This run uses the IHP SG13G2 PDK with a modified .lib file. The gates' delay, capacitance and power values were changed, so the results differ from those of the original IHP SG13G2. The other PDK files (.lef, .gds, wire RC) are unchanged.

--- src/rtl/cycle_step_ctrl.sv ---
// Step-rate, pause and direction controller for the seven-segment clockwise animation.
// Latency: clean raw press to state change is DB_CYCLES+3 cycles; step is a registered one-cycle pulse.
// Backpressure: none, free-running pulse source. CYCLE_AUTO_REVERSE_EN adds a lap counter that reverses dir every 8 steps.
module cycle_step_ctrl #(
    parameter int BASE_DIV   = 3_125_000,
    parameter int DB_CYCLES  = 1_000_000,
    parameter int INIT_SPEED = 3
) (
    input  logic       clk,
    input  logic       rst_n,
    input  logic       btn_faster,
    input  logic       btn_slower,
    input  logic       btn_pause,
    input  logic       btn_dir,
    output logic       step,
    output logic       dir,
    output logic       run,
    output logic [2:0] speed
);
    localparam int DBW = (DB_CYCLES < 2) ? 1 : $clog2(DB_CYCLES);

    logic [3:0]     btn_raw;
    logic [3:0]     sync1, sync2, db, db_q, ev;
    logic [DBW-1:0] db_cnt [4];
    logic [31:0]    count;
    logic [31:0]    period;
    logic [2:0]     speed_nxt;
    logic           speed_chg;
    logic           wrap;

    // Bit order: 0 faster, 1 slower, 2 pause, 3 dir.
    assign btn_raw = {btn_dir, btn_pause, btn_slower, btn_faster};
    assign ev      = db & ~db_q;

    always_ff @(posedge clk or negedge rst_n) begin
        if (!rst_n) begin
            sync1 <= '0;
            sync2 <= '0;
            db    <= '0;
            db_q  <= '0;
            for (int i = 0; i < 4; i++) db_cnt[i] <= '0;
        end else begin
            sync1 <= btn_raw;
            sync2 <= sync1;
            db_q  <= db;
            for (int i = 0; i < 4; i++) begin
                if (sync2[i] != db[i]) begin
                    if (db_cnt[i] == DBW'(DB_CYCLES - 1)) begin
                        db[i]     <= sync2[i];
                        db_cnt[i] <= '0;
                    end else begin
                        db_cnt[i] <= db_cnt[i] + DBW'(1);
                    end
                end else begin
                    db_cnt[i] <= '0;
                end
            end
        end
    end

    // Opposing speed events cancel; saturated events leave speed_chg low so the phase is kept.
    always_comb begin
        speed_nxt = speed;
        if (ev[0] && !ev[1] && speed != 3'd7)
            speed_nxt = speed + 3'd1;
        else if (ev[1] && !ev[0] && speed != 3'd0)
            speed_nxt = speed - 3'd1;
    end

    assign speed_chg = (speed_nxt != speed);
    assign period    = 32'(BASE_DIV) << (3'd7 - speed);
    assign wrap      = run && !speed_chg && (count == period - 32'd1);

`ifdef CYCLE_AUTO_REVERSE_EN
    logic [2:0] lap;
`endif

    always_ff @(posedge clk or negedge rst_n) begin
        if (!rst_n) begin
            count <= '0;
            step  <= 1'b0;
            run   <= 1'b1;
            dir   <= 1'b1;
            speed <= 3'(INIT_SPEED);
`ifdef CYCLE_AUTO_REVERSE_EN
            lap   <= '0;
`endif
        end else begin
            speed <= speed_nxt;
            step  <= wrap;
            if (speed_chg)
                count <= '0;
            else if (run)
                count <= wrap ? 32'd0 : count + 32'd1;
            // The pause event's own cycle still runs, so a coinciding step is issued.
            if (ev[2])
                run <= ~run;
`ifdef CYCLE_AUTO_REVERSE_EN
            if (ev[3]) begin
                dir <= ~dir;
                lap <= '0;
            end else if (wrap) begin
                lap <= lap + 3'd1;
                if (lap == 3'd7)
                    dir <= ~dir;
            end
`else
            if (ev[3])
                dir <= ~dir;
`endif
        end
    end
endmodule

--- config.mk ---
export PLATFORM = ihp-sg13g2
export DESIGN_NAME = cycle_step_ctrl
export DESIGN_NICKNAME = d
export VERILOG_FILES = /design/src/rtl/cycle_step_ctrl.sv
export SDC_FILE = /design/constraint.sdc
export NUM_CORES = 1
export LEC_CHECK = 0
export BUFFER_PORTS_ARGS = -buffer_cell sg13g2_buf_4
export CAP_MARGIN = 20
export CORE_ASPECT_RATIO = 1.2
export CORE_MARGIN = 25
export CORE_UTILIZATION = 50
export CTS_CLUSTER_DIAMETER = 80
export DETAILED_ROUTE_END_ITERATION = 6
export LIB_FILES = /design/modified/sg13g2_stdcell_typ_1p20V_25C.lib
export PLACE_DENSITY = 0.68
export SYNTH_ARGS = -nofsm -noshare
export SYNTH_HDL_FRONTEND = slang
export SYNTH_SLANG_ARGS = --single-unit
--- constraint.sdc ---
create_clock -name clk -period 2.3 [get_ports clk]
set_input_delay 0.46 -clock clk [delete_from_list [all_inputs] [get_ports clk]]
set_output_delay 0.46 -clock clk [all_outputs]
set_load 0.005 [all_outputs]
--- ihp-sg13g2_excerpts/config.mk ---
# Excerpt of ihp-sg13g2/config.mk
# A value set with ?= is a default, which the design's own settings replace.
export DONT_USE_CELLS += \
sg13g2_lgcp_1 \
sg13g2_sighold \
sg13g2_slgcp_1 \
sg13g2_dfrbp_2
export IO_PLACER_V ?= Metal2
export IO_PLACER_H ?= Metal3
export MIN_ROUTING_LAYER    ?= Metal2
export MAX_ROUTING_LAYER    ?= Metal5
--- ihp-sg13g2_excerpts/tech.lef ---
# Excerpt of ihp-sg13g2/lef/sg13g2_tech.lef
LAYER Metal1
  TYPE ROUTING ;
  DIRECTION HORIZONTAL ;
  PITCH 0.42 ;
  WIDTH 0.16 ;
END Metal1
LAYER Metal2
  TYPE ROUTING ;
  DIRECTION VERTICAL ;
  PITCH 0.48 ;
  WIDTH 0.20 ;
END Metal2
LAYER Metal3
  TYPE ROUTING ;
  DIRECTION HORIZONTAL ;
  PITCH 0.42 ;
  WIDTH 0.20 ;
END Metal3
LAYER Metal4
  TYPE ROUTING ;
  DIRECTION VERTICAL ;
  PITCH 0.48 ;
  WIDTH 0.20 ;
END Metal4
LAYER Metal5
  TYPE ROUTING ;
  DIRECTION HORIZONTAL ;
  PITCH 0.42 ;
  WIDTH 0.20 ;
END Metal5
# Excerpt of ihp-sg13g2/lef/sg13g2_stdcell.lef
SITE CoreSite
  CLASS CORE ;
  SIZE 0.48 BY 3.78 ;
END CoreSite
--- ihp-sg13g2_excerpts/setRC.tcl ---
# Excerpt of ihp-sg13g2/setRC.tcl
# Resistance in kohm and capacitance in pF, per um of wire. Final timing uses extracted values instead.
set_layer_rc -layer Metal2 -resistance 2.53519E-03 -capacitance 1.69121E-04
set_layer_rc -layer Metal3 -resistance 1.54329E-03 -capacitance 1.82832E-04
set_layer_rc -layer Metal4 -resistance 6.31424E-04 -capacitance 1.66454E-04
set_layer_rc -layer Metal5 -resistance 6.84051E-04 -capacitance 8.57431E-05
set_wire_rc -signal -resistance 2.07259E-03 -capacitance 1.73072E-04
set_wire_rc -clock -resistance 2.48603E-03 -capacitance 1.44812E-04
--- ihp-sg13g2_excerpts/modified/cells.lib ---
/* modified .lib: these are not the original PDK's values */
/* An excerpt, not the whole library; the values are the modified ones that the flow read. It holds,
   for a selection of cell families, the type with the most total area after synthesis (run 1). It
   also covers part of the worst setup path after layout (run 1). Some of that path's arcs have
   their delay table, with only the index points near the path's slews and loads. Of an arc's
   conditions, only those that set its delay on the path are kept. Further tables are examples, with
   their first few index points only. Everything else is left out. */
/* /design/modified/sg13g2_stdcell_typ_1p20V_25C.lib (modified) */
library (sg13g2_stdcell_typ_1p20V_25C) {
  delay_model : table_lookup;
  capacitive_load_unit (1,pf);
  leakage_power_unit : "1pW";
  time_unit : "1ns";
  voltage_unit : "1V";
  nom_voltage : 1.2;
  power_lut_template (POWER_7x7ds1) {
    variable_1 : input_transition_time;
    variable_2 : total_output_net_capacitance;
  }
  lu_table_template (TIMING_DELAY_7x7ds1) {
    variable_1 : input_net_transition;
    variable_2 : total_output_net_capacitance;
  }
  power_lut_template (passive_POWER_7x1ds1) {
    variable_1 : input_transition_time;
  }
  cell (sg13g2_a21oi_1) {
    area : 9.072;
    cell_leakage_power : 75.5548;
    pin (Y) {
      direction : "output";
      function : "!((A1*A2)+B1)";
    }
    pin (A1) {
      direction : "input";
      capacitance : 0.00226044;
    }
    pin (A2) {
      direction : "input";
      capacitance : 0.00228712;
    }
    pin (B1) {
      direction : "input";
      capacitance : 0.00215872;
    }
  }
  cell (sg13g2_a22oi_1) {
    area : 10.8486;
    pin (Y) {
      direction : "output";
      function : "!((A1*A2)+(B1*B2))";
      timing () {
        related_pin : "B1";
        timing_sense : negative_unate;
        timing_type : combinational;
        when : "(A1 * !A2)";
        cell_rise (TIMING_DELAY_7x7ds1) {
          index_1 ("0.0186, 0.0966");
          index_2 ("0.001, 0.0234");
          values ( \
            "0.0547317, 0.181714", \
            "0.0840899, 0.216218" \
          );
        }
      }
    }
    pin (A1) {
      direction : "input";
      capacitance : 0.00232771;
    }
    pin (A2) {
      direction : "input";
      capacitance : 0.00232177;
    }
    pin (B1) {
      direction : "input";
      capacitance : 0.0022784;
    }
    pin (B2) {
      direction : "input";
      capacitance : 0.00226154;
    }
  }
  cell (sg13g2_and2_1) {
    area : 9.072;
    cell_leakage_power : 152.747;
    pin (X) {
      direction : "output";
      function : "(A*B)";
    }
    pin (A) {
      direction : "input";
      capacitance : 0.00180522;
    }
    pin (B) {
      direction : "input";
      capacitance : 0.00180065;
    }
  }
  cell (sg13g2_and3_1) {
    area : 12.7008;
    pin (X) {
      direction : "output";
      function : "(A*B*C)";
      timing () {
        related_pin : "C";
        timing_sense : positive_unate;
        timing_type : combinational;
        cell_rise (TIMING_DELAY_7x7ds1) {
          index_1 ("0.0186, 0.0966");
          index_2 ("0.001, 0.0234, 0.039");
          values ( \
            "0.0854618, 0.148009, 0.184617", \
            "0.10956, 0.172649, 0.209176" \
          );
        }
      }
    }
    pin (A) {
      direction : "input";
      capacitance : 0.00180036;
    }
    pin (B) {
      direction : "input";
      capacitance : 0.00178523;
    }
    pin (C) {
      direction : "input";
      capacitance : 0.00179096;
    }
  }
  cell (sg13g2_buf_1) {
    area : 7.2576;
    cell_leakage_power : 75.0156;
    pin (X) {
      direction : "output";
      function : "A";
      timing () {
        related_pin : "A";
        timing_sense : positive_unate;
        timing_type : combinational;
        cell_rise (TIMING_DELAY_7x7ds1) {
          index_1 ("0.0186, 0.0966, 0.174, 0.3294, 0.6408, 1.263");
          index_2 ("0.001, 0.0234, 0.039, 0.0648");
          values ( \
            "0.0437368, 0.101477, 0.139824, 0.203121", \
            "0.0730174, 0.131321, 0.16973, 0.232927", \
            "0.0913334, 0.150286, 0.188622, 0.251926", \
            "0.116959, 0.17838, 0.216644, 0.279661", \
            "0.151409, 0.219127, 0.257063, 0.320001", \
            "0.19779, 0.277351, 0.315219, 0.377654" \
          );
        }
      }
    }
    pin (A) {
      direction : "input";
      capacitance : 0.00185598;
    }
  }
  cell (sg13g2_dfrbpq_1) {
    area : 48.9888;
    cell_leakage_power : 316.52;
    pin (Q) {
      direction : "output";
      function : "IQ";
      timing () {
        related_pin : "CLK";
        timing_sense : non_unate;
        timing_type : rising_edge;
        cell_rise (TIMING_DELAY_7x7ds1) {
          index_1 ("0.0186, 0.0966, 0.174");
          index_2 ("0.0234, 0.039");
          values ( \
            "0.124071, 0.148328", \
            "0.145433, 0.169755", \
            "0.15974, 0.184056" \
          );
        }
      }
    }
    pin (CLK) {
      direction : "input";
      capacitance : 0.00268659;
      internal_power () {
        rise_power (passive_POWER_7x1ds1) {
          index_1 ("0.0186, 0.0966, 0.174");
          values ( \
            "0.0149132, 0.0143917, 0.0144273" \
          );
        }
      }
    }
    pin (D) {
      direction : "input";
      capacitance : 0.00137703;
    }
    pin (RESET_B) {
      direction : "input";
      capacitance : 0.00493406;
    }
    ff (IQ,IQN) {
      clear : "RESET_B'";
      clocked_on : "CLK";
      next_state : "D";
    }
  }
  cell (sg13g2_inv_1) {
    area : 5.4432;
    cell_leakage_power : 42.8422;
    pin (Y) {
      direction : "output";
      function : "!(A)";
      timing () {
        related_pin : "A";
        timing_sense : negative_unate;
        timing_type : combinational;
        cell_rise (TIMING_DELAY_7x7ds1) {
          index_1 ("0.0186, 0.0966, 0.174");
          index_2 ("0.001, 0.0234, 0.039");
          values ( \
            "0.0137783, 0.0568809, 0.0858518", \
            "0.0266884, 0.0853439, 0.115469", \
            "0.0331377, 0.10789, 0.141529" \
          );
        }
      }
    }
    pin (A) {
      direction : "input";
      capacitance : 0.00252336;
    }
  }
  cell (sg13g2_mux2_1) {
    area : 18.144;
    cell_leakage_power : 266.046;
    pin (X) {
      direction : "output";
      function : "(!S*A0)+(S*A1)";
      timing () {
        related_pin : "A0";
        timing_sense : positive_unate;
        timing_type : combinational;
        cell_rise (TIMING_DELAY_7x7ds1) {
          index_1 ("0.0186, 0.0966, 0.174");
          index_2 ("0.001, 0.0234");
          values ( \
            "0.0637652, 0.120764", \
            "0.0924288, 0.149696", \
            "0.111934, 0.169922" \
          );
        }
      }
    }
    pin (A0) {
      direction : "input";
      capacitance : 0.00186297;
    }
    pin (A1) {
      direction : "input";
      capacitance : 0.00193269;
    }
    pin (S) {
      direction : "input";
      capacitance : 0.00338371;
    }
  }
  cell (sg13g2_nand4_1) {
    area : 10.8864;
    cell_leakage_power : 93.4032;
    pin (Y) {
      direction : "output";
      function : "!(A*B*C*D)";
      timing () {
        related_pin : "A";
        timing_sense : negative_unate;
        timing_type : combinational;
        cell_fall (TIMING_DELAY_7x7ds1) {
          index_1 ("0.0186, 0.0966, 0.174, 0.3294");
          index_2 ("0.001, 0.0234, 0.039");
          values ( \
            "0.0377139, 0.155899, 0.236752", \
            "0.0549673, 0.177871, 0.259027", \
            "0.067124, 0.199812, 0.281479", \
            "0.0845229, 0.239464, 0.325194" \
          );
        }
      }
    }
    pin (A) {
      direction : "input";
      capacitance : 0.00206714;
    }
    pin (B) {
      direction : "input";
      capacitance : 0.00216744;
    }
    pin (C) {
      direction : "input";
      capacitance : 0.00218093;
    }
    pin (D) {
      direction : "input";
      capacitance : 0.00215952;
    }
  }
  cell (sg13g2_nor2_1) {
    area : 7.2576;
    cell_leakage_power : 48.0956;
    pin (Y) {
      direction : "output";
      function : "!(A+B)";
      internal_power () {
        related_pin : "B";
        rise_power (POWER_7x7ds1) {
          index_1 ("0.0186, 0.0966");
          index_2 ("0.001, 0.0234");
          values ( \
            "0.00193233, 0.00229375", \
            "0.00186016, 0.00207464" \
          );
        }
      }
    }
    pin (A) {
      direction : "input";
      capacitance : 0.00279743;
    }
    pin (B) {
      direction : "input";
      capacitance : 0.00268554;
    }
  }
  cell (sg13g2_nor2b_1) {
    area : 9.072;
    pin (Y) {
      direction : "output";
      function : "!(A+!B_N)";
      timing () {
        related_pin : "B_N";
        timing_sense : positive_unate;
        timing_type : combinational;
        cell_rise (TIMING_DELAY_7x7ds1) {
          index_1 ("0.0186, 0.0966, 0.174");
          index_2 ("0.001, 0.0234");
          values ( \
            "0.0438533, 0.123951", \
            "0.0643117, 0.144561", \
            "0.0774633, 0.157823" \
          );
        }
      }
    }
    pin (A) {
      direction : "input";
      capacitance : 0.0026896;
    }
    pin (B_N) {
      direction : "input";
      capacitance : 0.00208466;
    }
  }
  cell (sg13g2_o21ai_1) {
    area : 9.072;
    cell_leakage_power : 75.984;
    pin (Y) {
      direction : "output";
      function : "!((A1+A2)*B1)";
      timing () {
        related_pin : "A1";
        timing_sense : negative_unate;
        timing_type : combinational;
        cell_fall (TIMING_DELAY_7x7ds1) {
          index_1 ("0.0186, 0.0966, 0.174");
          index_2 ("0.001, 0.0234");
          values ( \
            "0.0426353, 0.130073", \
            "0.0673552, 0.162431", \
            "0.0826951, 0.189794" \
          );
        }
      }
    }
    pin (A1) {
      direction : "input";
      capacitance : 0.0032704;
    }
    pin (A2) {
      direction : "input";
      capacitance : 0.00324038;
    }
    pin (B1) {
      direction : "input";
      capacitance : 0.00311334;
    }
  }
  cell (sg13g2_or2_1) {
    area : 9.072;
    cell_leakage_power : 98.8097;
    pin (X) {
      direction : "output";
      function : "(A+B)";
      timing () {
        related_pin : "A";
        timing_sense : positive_unate;
        timing_type : combinational;
        cell_rise (TIMING_DELAY_7x7ds1) {
          index_1 ("0.0186, 0.0966");
          index_2 ("0.001, 0.0234");
          values ( \
            "0.040584, 0.0880855", \
            "0.0673419, 0.11522" \
          );
        }
      }
    }
    pin (A) {
      direction : "input";
      capacitance : 0.00251812;
    }
    pin (B) {
      direction : "input";
      capacitance : 0.00234306;
    }
  }
  cell (sg13g2_xor2_1) {
    area : 14.5152;
    cell_leakage_power : 131.22;
    pin (X) {
      direction : "output";
      function : "(A^B)";
      timing () {
        related_pin : "A";
        timing_sense : non_unate;
        timing_type : combinational;
        cell_rise (TIMING_DELAY_7x7ds1) {
          index_1 ("0.0186, 0.0966");
          index_2 ("0.001, 0.0234");
          values ( \
            "0.0481555, 0.156347", \
            "0.0716185, 0.183489" \
          );
        }
      }
      internal_power () {
        related_pin : "B";
        rise_power (POWER_7x7ds1) {
          index_1 ("0.0186, 0.0966");
          index_2 ("0.001, 0.0234");
          values ( \
            "0.00920272, 0.00866047", \
            "0.00830023, 0.00822833" \
          );
        }
      }
    }
    pin (A) {
      direction : "input";
      capacitance : 0.0052282;
    }
    pin (B) {
      direction : "input";
      capacitance : 0.00467341;
    }
  }
}
Results with the modified .lib:
# Use of the excerpt's cells after synthesis (run 1)
# synth_cell_usage
lib_cell,n,area_um2
dfrbpq_1,134,6564.5
nor2_1,123,892.7
xor2_1,50,725.8
o21ai_1,45,408.2
buf_1,55,399.2
nand4_1,31,337.5
a21oi_1,34,308.4
and2_1,27,244.9
inv_1,30,163.3
nor2b_1,16,145.2
a22oi_1,12,130.2
mux2_1,7,127.0
or2_1,13,117.9
and3_1,9,114.3
types not in the excerpt (19),218,2422.2
all cells,804,13101.3

# Cell delays on the worst setup path of the routed design (run 1)
# Loads are pin plus wire capacitance. Wire resistance can move a delay away from a plain table lookup.
# layout_path_start
path_kind,register to register
launch_clk_at_ns,0.2946
# layout_path_arcs
lib_cell,pins,edges,input_wire_delay_ns,in_slew_ns,fanout,output_load_pF,arc_delay_ns
dfrbpq_1,CLK to Q,rise to rise,0.0000,0.0203,8,0.0307,0.1356
buf_1,A to X,rise to rise,0.0006,0.0730,5,0.0185,0.1095
buf_1,A to X,rise to rise,0.0001,0.0734,8,0.0269,0.1308
nor2b_1,B_N to Y,rise to rise,0.0004,0.1019,2,0.0072,0.0873
and3_1,C to X,rise to rise,0.0000,0.0509,1,0.0085,0.1165
o21ai_1,A1 to Y,rise to fall,0.0002,0.0431,1,0.0050,0.0662
a22oi_1,B1 to Y,fall to rise,0.0000,0.0458,1,0.0084,0.1076
nand4_1,A to Y,rise to fall,0.0001,0.1045,8,0.0366,0.2480
o21ai_1,A2 to Y,fall to rise,0.0004,0.2759,6,0.0325,0.3628
buf_1,A to X,rise to rise,0.0003,0.3330,8,0.0399,0.2186
o21ai_1,A1 to Y,rise to fall,0.0010,0.1486,1,0.0039,0.0912
# layout_path_end
arrival_time_ns,1.9720
required_time_ns,2.5181
setup_slack_ns,0.5462

Results with the modified .lib:
==> impl_metrics.yaml, run 1 <==
run_status:
  status: "finished with violations"
  violations: "max-fanout violations"
power:
  p_leak_uw: 0.574
  ir_drop_mv: 8.92
  clockPowerShare: 0.438
  power.density_nw_per_um2: 532
  swShare: 0.107
  p_sw_uw: 830
  power.internal_uw: 6950
  comb_power_share: 0.010
  seq_power_share: 0.552
  power.total_uw: 7780
floorplanning:
  fp-row-count: 46
  io_pins: 12
  fp.dieH_um: 227
  die_area_sq_um: 45000
  start_util: 0.513
  core_area_sq_um: 25500
  tap_cells: 0
  fp.dieW_um: 198
grt:
  grt-ovfl-total: 0
  grt_antenna_before_repair: 0
  grt_pass1_wl_um: 34100
  grt_util_metal4: 0.00306
  grt_pass1_vias: 5577
  track_usage: 0.0629
  grt_max_degree: 17
  globalRoutemetal2Util: 0.170
  metal3_usage: 0.0886
  grt_busiest_layer: "Metal2"
cts:
  htree_num_levels: 5
  clockBufferDepth: 3
  root_buffer: "buf_8"
  clkTransAtPathRegs_ns: 0.02
  tritoncts: "done"
  insertion_delay_ns: 0.29
  cts_resized: 0
  ctsHoldBuffers: 0
  postCtsSetupRepairBufs: 0
  cts.sinks: 134
  numCtsBuffers: 49
synthesis:
  synth_warnings: 1
  syn_area_per_cell_sq_um: 16.3
  ys_seq_area_frac: 0.501
  synth_seq_cells: 134
  synth_most_common_cell: "dfrbpq_1"
  yosys.area.top_type: "dfrbpq_1"
  netlist_area_sq_um: 13100
  synth.net_count: 810
  synthFlopType: "dfrbpq_1"
  syn_inst: 804
  synth_common_cells: "134 x dfrbpq_1, 123 x nor2_1, 55 x buf_1"
  yosysUniqueCellTypes: 33
  synth_top_area_share: 0.501
  synthTopCellsByArea: "dfrbpq_1 50%, nor2_1 6.8%, xor2_1 5.5%"
critical_path:
  worstSetupPathType: "flop to flop"
  worstSetupStartpointType: "flop"
  arrival_ns: 1.97
  crit_path_max_fanout: 8
  required_ns: 2.52
  cp-end-kind: "flop"
place:
  dpl.hpwl_um: 14500
  place_worst_setup_slack_ns: 0.585
  gp_congestion: 0.483
  io_buffers: 11
timing:
  slew_viol_final: 0
  rsz0062_at_grt: "no"
  fin_crit_sh: 0.763
  fmax_mhz: 570
  fin_ws_ns: 0.546
  setup_viol: 0
  finClkSkew_ns: 0.00844
  tightest_slew_ns: 0.333
  drv_fanout: 1
  maxSlewHeadroom: 0.867
  hold_viol: 0
  post-route-min-period_ns: 1.75
  tns_ns: 0
route:
  first_pass_iters: 4
  viasPerCell: 6.53
  vias: 5564
  wire_per_inst_um: 23.7
  ant_nets: 0
  drc: 0
  drt_wl_total_um: 20200
  drt_iter0_markers: 318
min_path:
  min_path_type: "flop to flop"
finish:
  nets: 854
  drive_gt1_frac: 0.0845
  antenna_cells: 0
  syn_to_final_growth_pct: 11.6
  fillers: 1335
run:
  drv_cap: 0
-- state kept, by name, indices dropped and copies added, names as in the netlist --
register,count
count,32
dir,1
db_q,4
speed,3
sync1,4
db,4
run,1
sync2,4
step,1
db_cnt,80
-- power by group through the flow --
stage                     registers [uW]  logic [uW]  clock network [uW]
after floorplan                     4320        26.9                   0
after global placement              4320        73.0                   0
after detailed placement            4320        75.4                   0
after CTS                           4300        76.1                3440
after global routing                4300        84.2                3560
final                               4300        74.2                3410
-- placed cells by master, fill, tap and decap left out --
cell / n
dfrbpq_1: 134
xnor2_1: 47
nor2b_2: 2
nand2b_1: 5
nor2b_1: 16
a22oi_1: 12
a221oi_1: 3
o21ai_1: 45
inv_2: 2
nor4_1: 12
and2_1: 27
and3_1: 9
or4_1: 2
nand3b_1: 6
mux2_1: 7
nor3_1: 17
buf_4: 17
buf_8: 33
nand4_1: 31
or2_1: 13
a21o_1: 6
nand3_1: 34
nor2_1: 123
nor4_2: 1
and4_1: 15
inv_1: 30
xor2_1: 50
a21oi_1: 34
buf_16: 16
buf_1: 54
nand2_1: 46
or3_1: 2
a21oi_2: 1
-- final cells by class --
cell class,count,area (sq um),area share
flip-flops and latches,134,6560,0.449
multi-input cells,566,5740,0.392
clock buffers,55,1590,0.109
repair buffers,65,552,0.0377
inverters,32,178,0.0122
-- worst max-delay path: stages (launching register included) --
cell	delay (ns)
dfrbpq_1	0.14
buf_1	0.11
buf_1	0.13
nor2b_1	0.09
and3_1	0.12
o21ai_1	0.07
a22oi_1	0.11
nand4_1	0.25
o21ai_1	0.36
buf_1	0.22
o21ai_1	0.09
-- metal layers --
layer / vias to the layer above / wire (um)
Metal5: - / 33
Metal4: 2 / 948
Metal3: 151 / 8010
Metal2: 2523 / 11200
Metal1: 2888 / -
-- cells by family (layout without fill, tap and decap cells) --
logic type | after synthesis | after routing | synth area share
multiplexers | 7 | 7 | 0.00969
buffers and inverters | 104 | 152 | 0.0611
AND/OR/NAND/NOR | 361 | 361 | 0.246
flip-flops | 134 | 134 | 0.501
AO/OA/AOI/OAI | 101 | 101 | 0.0749
XOR/XNOR | 97 | 97 | 0.107
-- per-stage QoR --
step                utilization  area, sq um  hold slack [ns]  std cells
global placement          0.510        13000            0.102        797
CTS                       0.573        14600            0.106        852
finish                    0.573        14600            0.107        852
floorplan                     -        13100            0.102        804
detailed placement        0.510        13000            0.103        797
global route              0.573        14600            0.105        852
-- final timing paths --
kind,cells past startpoint,endpoint,slack [ns],startpoint
setup / recovery,10,count[23]$_DFFE_PN0P_,0.55,speed[0]$_DFF_PN1_
hold / removal,0,sync2[1]$_DFF_PN0_,0.11,sync1[1]$_DFF_PN0_
setup reg to reg,10,count[23]$_DFFE_PN0P_,0.55,speed[0]$_DFF_PN1_
hold reg to reg,0,sync2[1]$_DFF_PN0_,0.11,sync1[1]$_DFF_PN0_
max in group asynchronous,4,step$_DFF_PN0_,1.32,rst_n
min in group asynchronous,1,db_cnt[18]$_DFF_PN0_,0.31,rst_n
Power figures use the tool's default switching activity.
==> inputs of run 2 (changes only) <==
--- a/config.mk
+++ b/config.mk
@@ -5,6 +5,7 @@
 export SDC_FILE = /design/constraint.sdc
 export NUM_CORES = 1
 export LEC_CHECK = 0
+export ABC_AREA = 1
 export BUFFER_PORTS_ARGS = -buffer_cell sg13g2_buf_4
 export CAP_MARGIN = 20
 export CORE_ASPECT_RATIO = 1.2
@@ -13,7 +14,7 @@
 export CTS_CLUSTER_DIAMETER = 80
 export DETAILED_ROUTE_END_ITERATION = 6
 export LIB_FILES = /design/modified/sg13g2_stdcell_typ_1p20V_25C.lib
-export PLACE_DENSITY = 0.68
+export PLACE_DENSITY = 0.71
 export SYNTH_ARGS = -nofsm -noshare
 export SYNTH_HDL_FRONTEND = slang
 export SYNTH_SLANG_ARGS = --single-unit
==> constraint.sdc (replaced) <==
create_clock -name clk -period 1.57 [get_ports clk]
set_input_delay 0.314 -clock clk [delete_from_list [all_inputs] [get_ports clk]]
set_output_delay 0.314 -clock clk [all_outputs]
set_load 0.005 [all_outputs]
Results with the modified .lib:
==> run 2 against run 1 <==
Compared with the run above:
- the run still ends with max-fanout violations unresolved
- via count shrank 5.2%
- die area fell by 6.7%
- first-iteration DRC count increased by 8.8%
- synthesized area down 8.8%
- hold slack worse by 0.014 ns
- utilization increased by 1.8 points
- power rose by 46%
- clock skew is 0.0038 ns lower
- final area fell by 5.5%
- clock power up 47%
- largest cell class unchanged
==> impl_metrics.yaml, run 2 <==
synthesis:
  synth_warnings: 1
  syn_area_per_cell_sq_um: 15.3
  synth_top_area_share: 0.549
  synthTopCellsByArea: "dfrbpq_1 55%, nor2_1 7.9%, nor3_1 6.5%"
  yosys.area.top_type: "dfrbpq_1"
  synth_common_cells: "134 x dfrbpq_1, 130 x nor2_1, 121 x inv_1"
  ys_seq_area_frac: 0.549
  synth.net_count: 787
  synth_most_common_cell: "dfrbpq_1"
  synth_seq_cells: 134
  synthFlopType: "dfrbpq_1"
  netlist_area_sq_um: 12000
  syn_inst: 781
  yosysUniqueCellTypes: 28
cts:
  root_buffer: "buf_8"
  tritoncts: "done"
  cts_resized: 0
  numCtsBuffers: 49
  clkTransAtPathRegs_ns: 0.02
  clockBufferDepth: 3
  cts.sinks: 134
  postCtsSetupRepairBufs: 0
  htree_num_levels: 5
  insertion_delay_ns: 0.29
  ctsHoldBuffers: 0
timing:
  fin_crit_sh: 0.800
  drv_fanout: 1
  setup_viol: 0
  tightest_slew_ns: 0.204
  hold_viol: 0
  slew_viol_final: 0
  post-route-min-period_ns: 1.26
  tns_ns: 0
  finClkSkew_ns: 0.00459
  fmax_mhz: 796
  rsz0062_at_grt: "no"
  maxSlewHeadroom: 0.919
grt:
  grt_antenna_before_repair: 0
  grt_pass1_wl_um: 31600
  track_usage: 0.0624
  grt-ovfl-total: 0
  grt_max_degree: 17
  grt_pass1_vias: 5294
finish:
  largest_register_ffs: 80
  largestRegisters: "db_cnt x80, count x32"
  drive_gt1_frac: 0.119
  instances_no_fill: 867
  antenna_cells: 0
  nets: 869
  final_cell_mix: "134 x dfrbpq_1, 130 x nor2_1, 121 x inv_1"
  syn_to_final_growth_pct: 15.6
  layout_commonest_cell: "dfrbpq_1"
  regMostFlops: "db_cnt"
power:
  seq_power_share: 0.552
  power.density_nw_per_um2: 824
  p_sw_uw: 1220
  ir_drop_mv: 16.3
  clockPowerShare: 0.439
  comb_power_share: 0.009
  p_leak_uw: 0.506
  swShare: 0.107
  power.internal_uw: 10200
route:
  vias: 5276
  viasPerCell: 6.09
  drt_iter0_markers: 346
  first_pass_iters: 4
  ant_nets: 0
  wire_per_inst_um: 21.7
  drt_wl_total_um: 18800
  drc: 0
min_path:
  whs_path_depth: 1
  min_path_type: "input pin to flop"
  worstHoldEndpoint: "sync1[3]$_DFF_PN0_"
  worstHoldStart: "btn_dir"
place:
  gp_congestion: 0.489
  dpl.hpwl_um: 13600
  io_buffers: 11
  dp.cells: 812
critical_path:
  path_cells: "buf_1, nand3_1, nand2_1, nor2b_1, nand2_1, nor2_1, inv_2, buf_1, o21ai_1"
  cp-end-kind: "flop"
  r2r_end: "count[20]$_DFFE_PN0P_"
  rr_worst_depth: 9
  worstSetupPathType: "flop to flop"
  cpPeakStageDelay_ns: 0.18
  required_ns: 1.78
  worstSetupStartpointType: "flop"
  arrival_ns: 1.47
  crit_path_max_fanout: 8
  r2r_start: "speed[2]$_DFF_PN0_"
  regToRegSetupSlack_ns: 0.31
  worst_path_max_delay_cell: "nor2_1"
floorplanning:
  core_area_sq_um: 23400
  tap_cells: 0
  fp-row-count: 44
  io_pins: 12
  fp.dieW_um: 191
  die_area_sq_um: 41900
  start_util: 0.511
  fp.dieH_um: 219
run_status:
  status: "finished with violations"
  violations: "max-fanout violations"
run:
  drv_cap: 0
## run 2: worst max path at each step
stage          cells past startpoint                from                     to  slack [ns]
6_report                           9  speed[2]$_DFF_PN0_  count[20]$_DFFE_PN0P_        0.31
5_1_grt                           13  speed[2]$_DFF_PN0_   count[4]$_DFFE_PN0P_        0.19
4_1_cts                           13  speed[2]$_DFF_PN0_   count[4]$_DFFE_PN0P_        0.33
3_5_place_dp                       9  speed[2]$_DFF_PN0_  count[20]$_DFFE_PN0P_        0.35
3_3_place_gp                       9  speed[2]$_DFF_PN0_   count[7]$_DFFE_PN0P_        0.41
2_1_floorplan                     16  speed[2]$_DFF_PN0_  count[20]$_DFFE_PN0P_        0.61
## run 2: metal layers
layer / vias to the layer above / track usage / wire length [um]
Metal1: 2802 / - / -
Metal2: 2355 / 0.169 / 10900
Metal3: 117 / 0.0882 / 7260
Metal4: 2 / 0.00159 / 599
Metal5: - / 0 / 7
## run 2: cell type report
class	instances	area, sq um
timing repair buffer	47	423
inverter	124	680
sequential	134	6560
multi-input combinational	507	4560
fill	1203	9570
clock buffer	55	1590
## run 2: worst max-delay path, delay by kind of cell, from the launching register on
kind	cells	cell delay (ns)
buffers and inverters	3	0.34
DFF	1	0.10
AOI/OAI and AO/OA	1	0.10
and+or+nand+nor	5	0.64
## run 2: metrics by stage
stage | total power (uW) | area, sq um | setup WS (ns) | util | hold WS (ns)
floorplan | 6350 | 12000 | 0.611 | - | 0.102
global placement | 6420 | 12200 | 0.406 | 0.523 | 0.102
detailed placement | 6430 | 12200 | 0.347 | 0.523 | 0.103
CTS | 11400 | 13800 | 0.331 | 0.591 | 0.0742
global route | 11600 | 13800 | 0.188 | 0.591 | 0.0621
finish | 11400 | 13800 | 0.314 | 0.591 | 0.0925
## run 2: kinds of logic after synthesis
| family | share of synthesized area |
|---|---|
| muxes | 0.00607 |
| buffers and inverters | 0.0692 |
| AOI/OAI and AO/OA | 0.0379 |
| DFF | 0.549 |
| xor gates and xnor gates | 0.0182 |
| and+or+nand+nor | 0.319 |
## run 2: power by group through the flow
| stage | combinational (uW) | clock (uW) | sequential, uW |
|---|---|---|---|
| final | 103 | 5000 | 6280 |
| after global routing | 116 | 5220 | 6280 |
| after global placement | 100 | 0 | 6320 |
| after CTS | 105 | 5030 | 6280 |
| after floorplan | 28.1 | 0 | 6320 |
| after detailed placement | 104 | 0 | 6320 |
==> inputs of run 3 (changes only) <==
--- a/config.mk
+++ b/config.mk
@@ -5,7 +5,7 @@
 export SDC_FILE = /design/constraint.sdc
 export NUM_CORES = 1
 export LEC_CHECK = 0
-export ABC_AREA = 1
+export ABC_AREA = 0
 export BUFFER_PORTS_ARGS = -buffer_cell sg13g2_buf_4
 export CAP_MARGIN = 20
 export CORE_ASPECT_RATIO = 1.2
@@ -14,7 +14,7 @@
 export CTS_CLUSTER_DIAMETER = 80
 export DETAILED_ROUTE_END_ITERATION = 6
 export LIB_FILES = /design/modified/sg13g2_stdcell_typ_1p20V_25C.lib
-export PLACE_DENSITY = 0.71
+export PLACE_DENSITY = 0.68
 export SYNTH_ARGS = -nofsm -noshare
 export SYNTH_HDL_FRONTEND = slang
 export SYNTH_SLANG_ARGS = --single-unit
==> constraint.sdc (replaced) <==
create_clock -name clk -period 1.2 [get_ports clk]
set_input_delay 0.24 -clock clk [delete_from_list [all_inputs] [get_ports clk]]
set_output_delay 0.24 -clock clk [all_outputs]
set_load 0.005 [all_outputs]
Results with the modified .lib:
==> run 3 against run 2 <==
Compared with the run above:
- the flow still finishes with violations (max-fanout violations)
- cell count up 0.69%
- first-iteration DRC count is 15% lower
- via count grew 7.8%
- power rose by 31%
- global-route usage up 0.15 points
- sequential power rose by 31%
- routed wire length grew 11%
- clock skew hardly changed
- hold slack gained 0.0097 ns
- largest cell class unchanged
- highest routed layer is now Metal4
==> impl_metrics.yaml, run 3 (synthesis results as in run 1) <==
timing:
  fin_ws_ns: 0.0558
  setup_viol: 0
  maxSlewHeadroom: 0.898
  drv_fanout: 1
  fmax_mhz: 874
  finClkSkew_ns: 0.00505
  fin_crit_sh: 0.953
  post-route-min-period_ns: 1.14
  hold_viol: 0
  tns_ns: 0
  slew_viol_final: 0
  tightest_slew_ns: 0.255
finish:
  regMostFlops: "db_cnt"
  nets: 875
  antenna_cells: 0
  largest_register_ffs: 80
  instances_no_fill: 873
  largestRegisters: "db_cnt x80, count x32"
  layout_commonest_cell: "dfrbpq_1"
  final_cell_mix: "133 x dfrbpq_1, 123 x nor2_1, 57 x buf_1"
  syn_to_final_growth_pct: 13.5
  drive_gt1_frac: 0.101
  fillers: 1331
route:
  dr_wl_metal3_um: 8480
  viasPerCell: 6.51
  drc: 0
  drt_wl_total_um: 20800
  vias: 5686
  first_pass_iters: 5
  ant_nets: 0
  drt-metal2-wl_um: 11500
  wl_metal4_um: 903
  drt_iter0_markers: 295
  wire_per_inst_um: 23.9
grt:
  metal3_usage: 0.0926
  grt-ovfl-total: 0
  grt_pass1_vias: 5716
  grt_util_metal4: 0.00158
  grt_pass1_wl_um: 34600
  track_usage: 0.0639
  globalRoutemetal2Util: 0.170
  grt_antenna_before_repair: 0
  grt_busiest_layer: "Metal2"
  grt_max_degree: 17
floorplanning:
  core_area_sq_um: 25500
  tap_cells: 0
  start_util: 0.513
  io_pins: 12
  fp.dieH_um: 227
  die_area_sq_um: 45000
  fp-row-count: 46
  fp.dieW_um: 198
critical_path:
  worstSetupPathType: "flop to flop"
  worstSetupStartpointType: "flop"
  crit_top_cell: "o21ai_1"
  arrival_ns: 1.36
  worst-path-buf-inv: 3
  required_ns: 1.42
  cpPeakStageDelay_ns: 0.14
  path_cells: "buf_2, and2_1, a22oi_1, o21ai_1, or2_1, nand4_1, buf_1, o21ai_1, buf_4, o21ai_1"
  cp-end-kind: "flop"
  worst_path_max_delay_cell: "buf_4"
  cp_top_family: "buffers and inverters"
  crit_path_max_fanout: 8
run_status:
  status: "finished with violations"
  violations: "max-fanout violations"
cts:
  clkTransAtPathRegs_ns: 0.02
  root_buffer: "buf_8"
  cts.sinks: 134
  htree_num_levels: 5
  clockBufferDepth: 3
  tritoncts: "done"
  insertion_delay_ns: 0.29
  numCtsBuffers: 49
min_path:
  min_path_type: "input pin to asynchronous set/reset pin"
power:
  power.total_uw: 14900
  ir_drop_mv: 19.1
  power.density_nw_per_um2: 1000
  p_leak_uw: 0.563
place:
  dp.cells: 811
  gp_congestion: 0.467
  dpl.hpwl_um: 14800
  place_worst_setup_slack_ns: 0.0309
  io_buffers: 11
run:
  drv_cap: 0
==> run 3: cell count changes in the layout (fill, tap and decap cells not counted), sizes merged, moves of 35 or more <==
cell / change
buf: +35
inv: -92
nand2: -58
nor3: -78
xnor2: +36
xor2: +46
==> run 3: layout make-up <==
cell class / count / area [sq um] / area share
clock buffer: 55 / 1590 / 0.107
inverter: 32 / 178 / 0.0120
multi-input combinational: 566 / 5740 / 0.386
sequential: 134 / 6570 / 0.441
timing repair buffer: 86 / 798 / 0.0537
==> run 3: worst paths after layout <==
kind                                    startpoint                     to  slack, ns  depth (start not counted)
max in group asynchronous                    rst_n   db_cnt[49]$_DFF_PN0_       0.70                          3
worst max-delay path            speed[1]$_DFF_PN1_  count[23]$_DFFE_PN0P_       0.06                         10
worst max register to register  speed[1]$_DFF_PN1_  count[23]$_DFFE_PN0P_       0.06                         10
worst min-delay path                         rst_n   db_cnt[62]$_DFF_PN0_       0.10                          1
worst min register to register  sync1[1]$_DFF_PN0_     sync2[1]$_DFF_PN0_       0.11                          0
min in group clk                sync1[1]$_DFF_PN0_     sync2[1]$_DFF_PN0_       0.11                          0
==> run 3: repair_timing <==
item / CTS / global route
endpoints found under the hold margin: 4 / 0
setup endpoints to repair: 0 / 25
resized for setup: 0 / 18
hold buffers: 4 / 0
setup buffers: 0 / 3
==> run 3: through the flow <==
stage	instance area (sq um)	hold WS [ns]	utilization
2_1_floorplan	13100	0.102	-
3_3_place_gp	13100	0.102	0.514
3_5_place_dp	13100	0.103	0.514
4_1_cts	14800	0.0868	0.579
5_1_grt	14900	0.0807	0.582
6_report	14900	0.102	0.582
==> run 3: power breakdown <==
part | total (uW) | internal [uW] | switching (uW)
Combinational | 158 | 61.7 | 96.4
Clock | 6540 | 5050 | 1490
Sequential | 8240 | 8220 | 21.6
Total | 14900 | 13300 | 1610
==> run 3: metal layers <==
metal / vias to the layer above / share of wire
Metal1: 2935 / -
Metal2: 2593 / 0.55
Metal3: 158 / 0.41
Metal4: 0 / 0.043
Metal5: - / 0
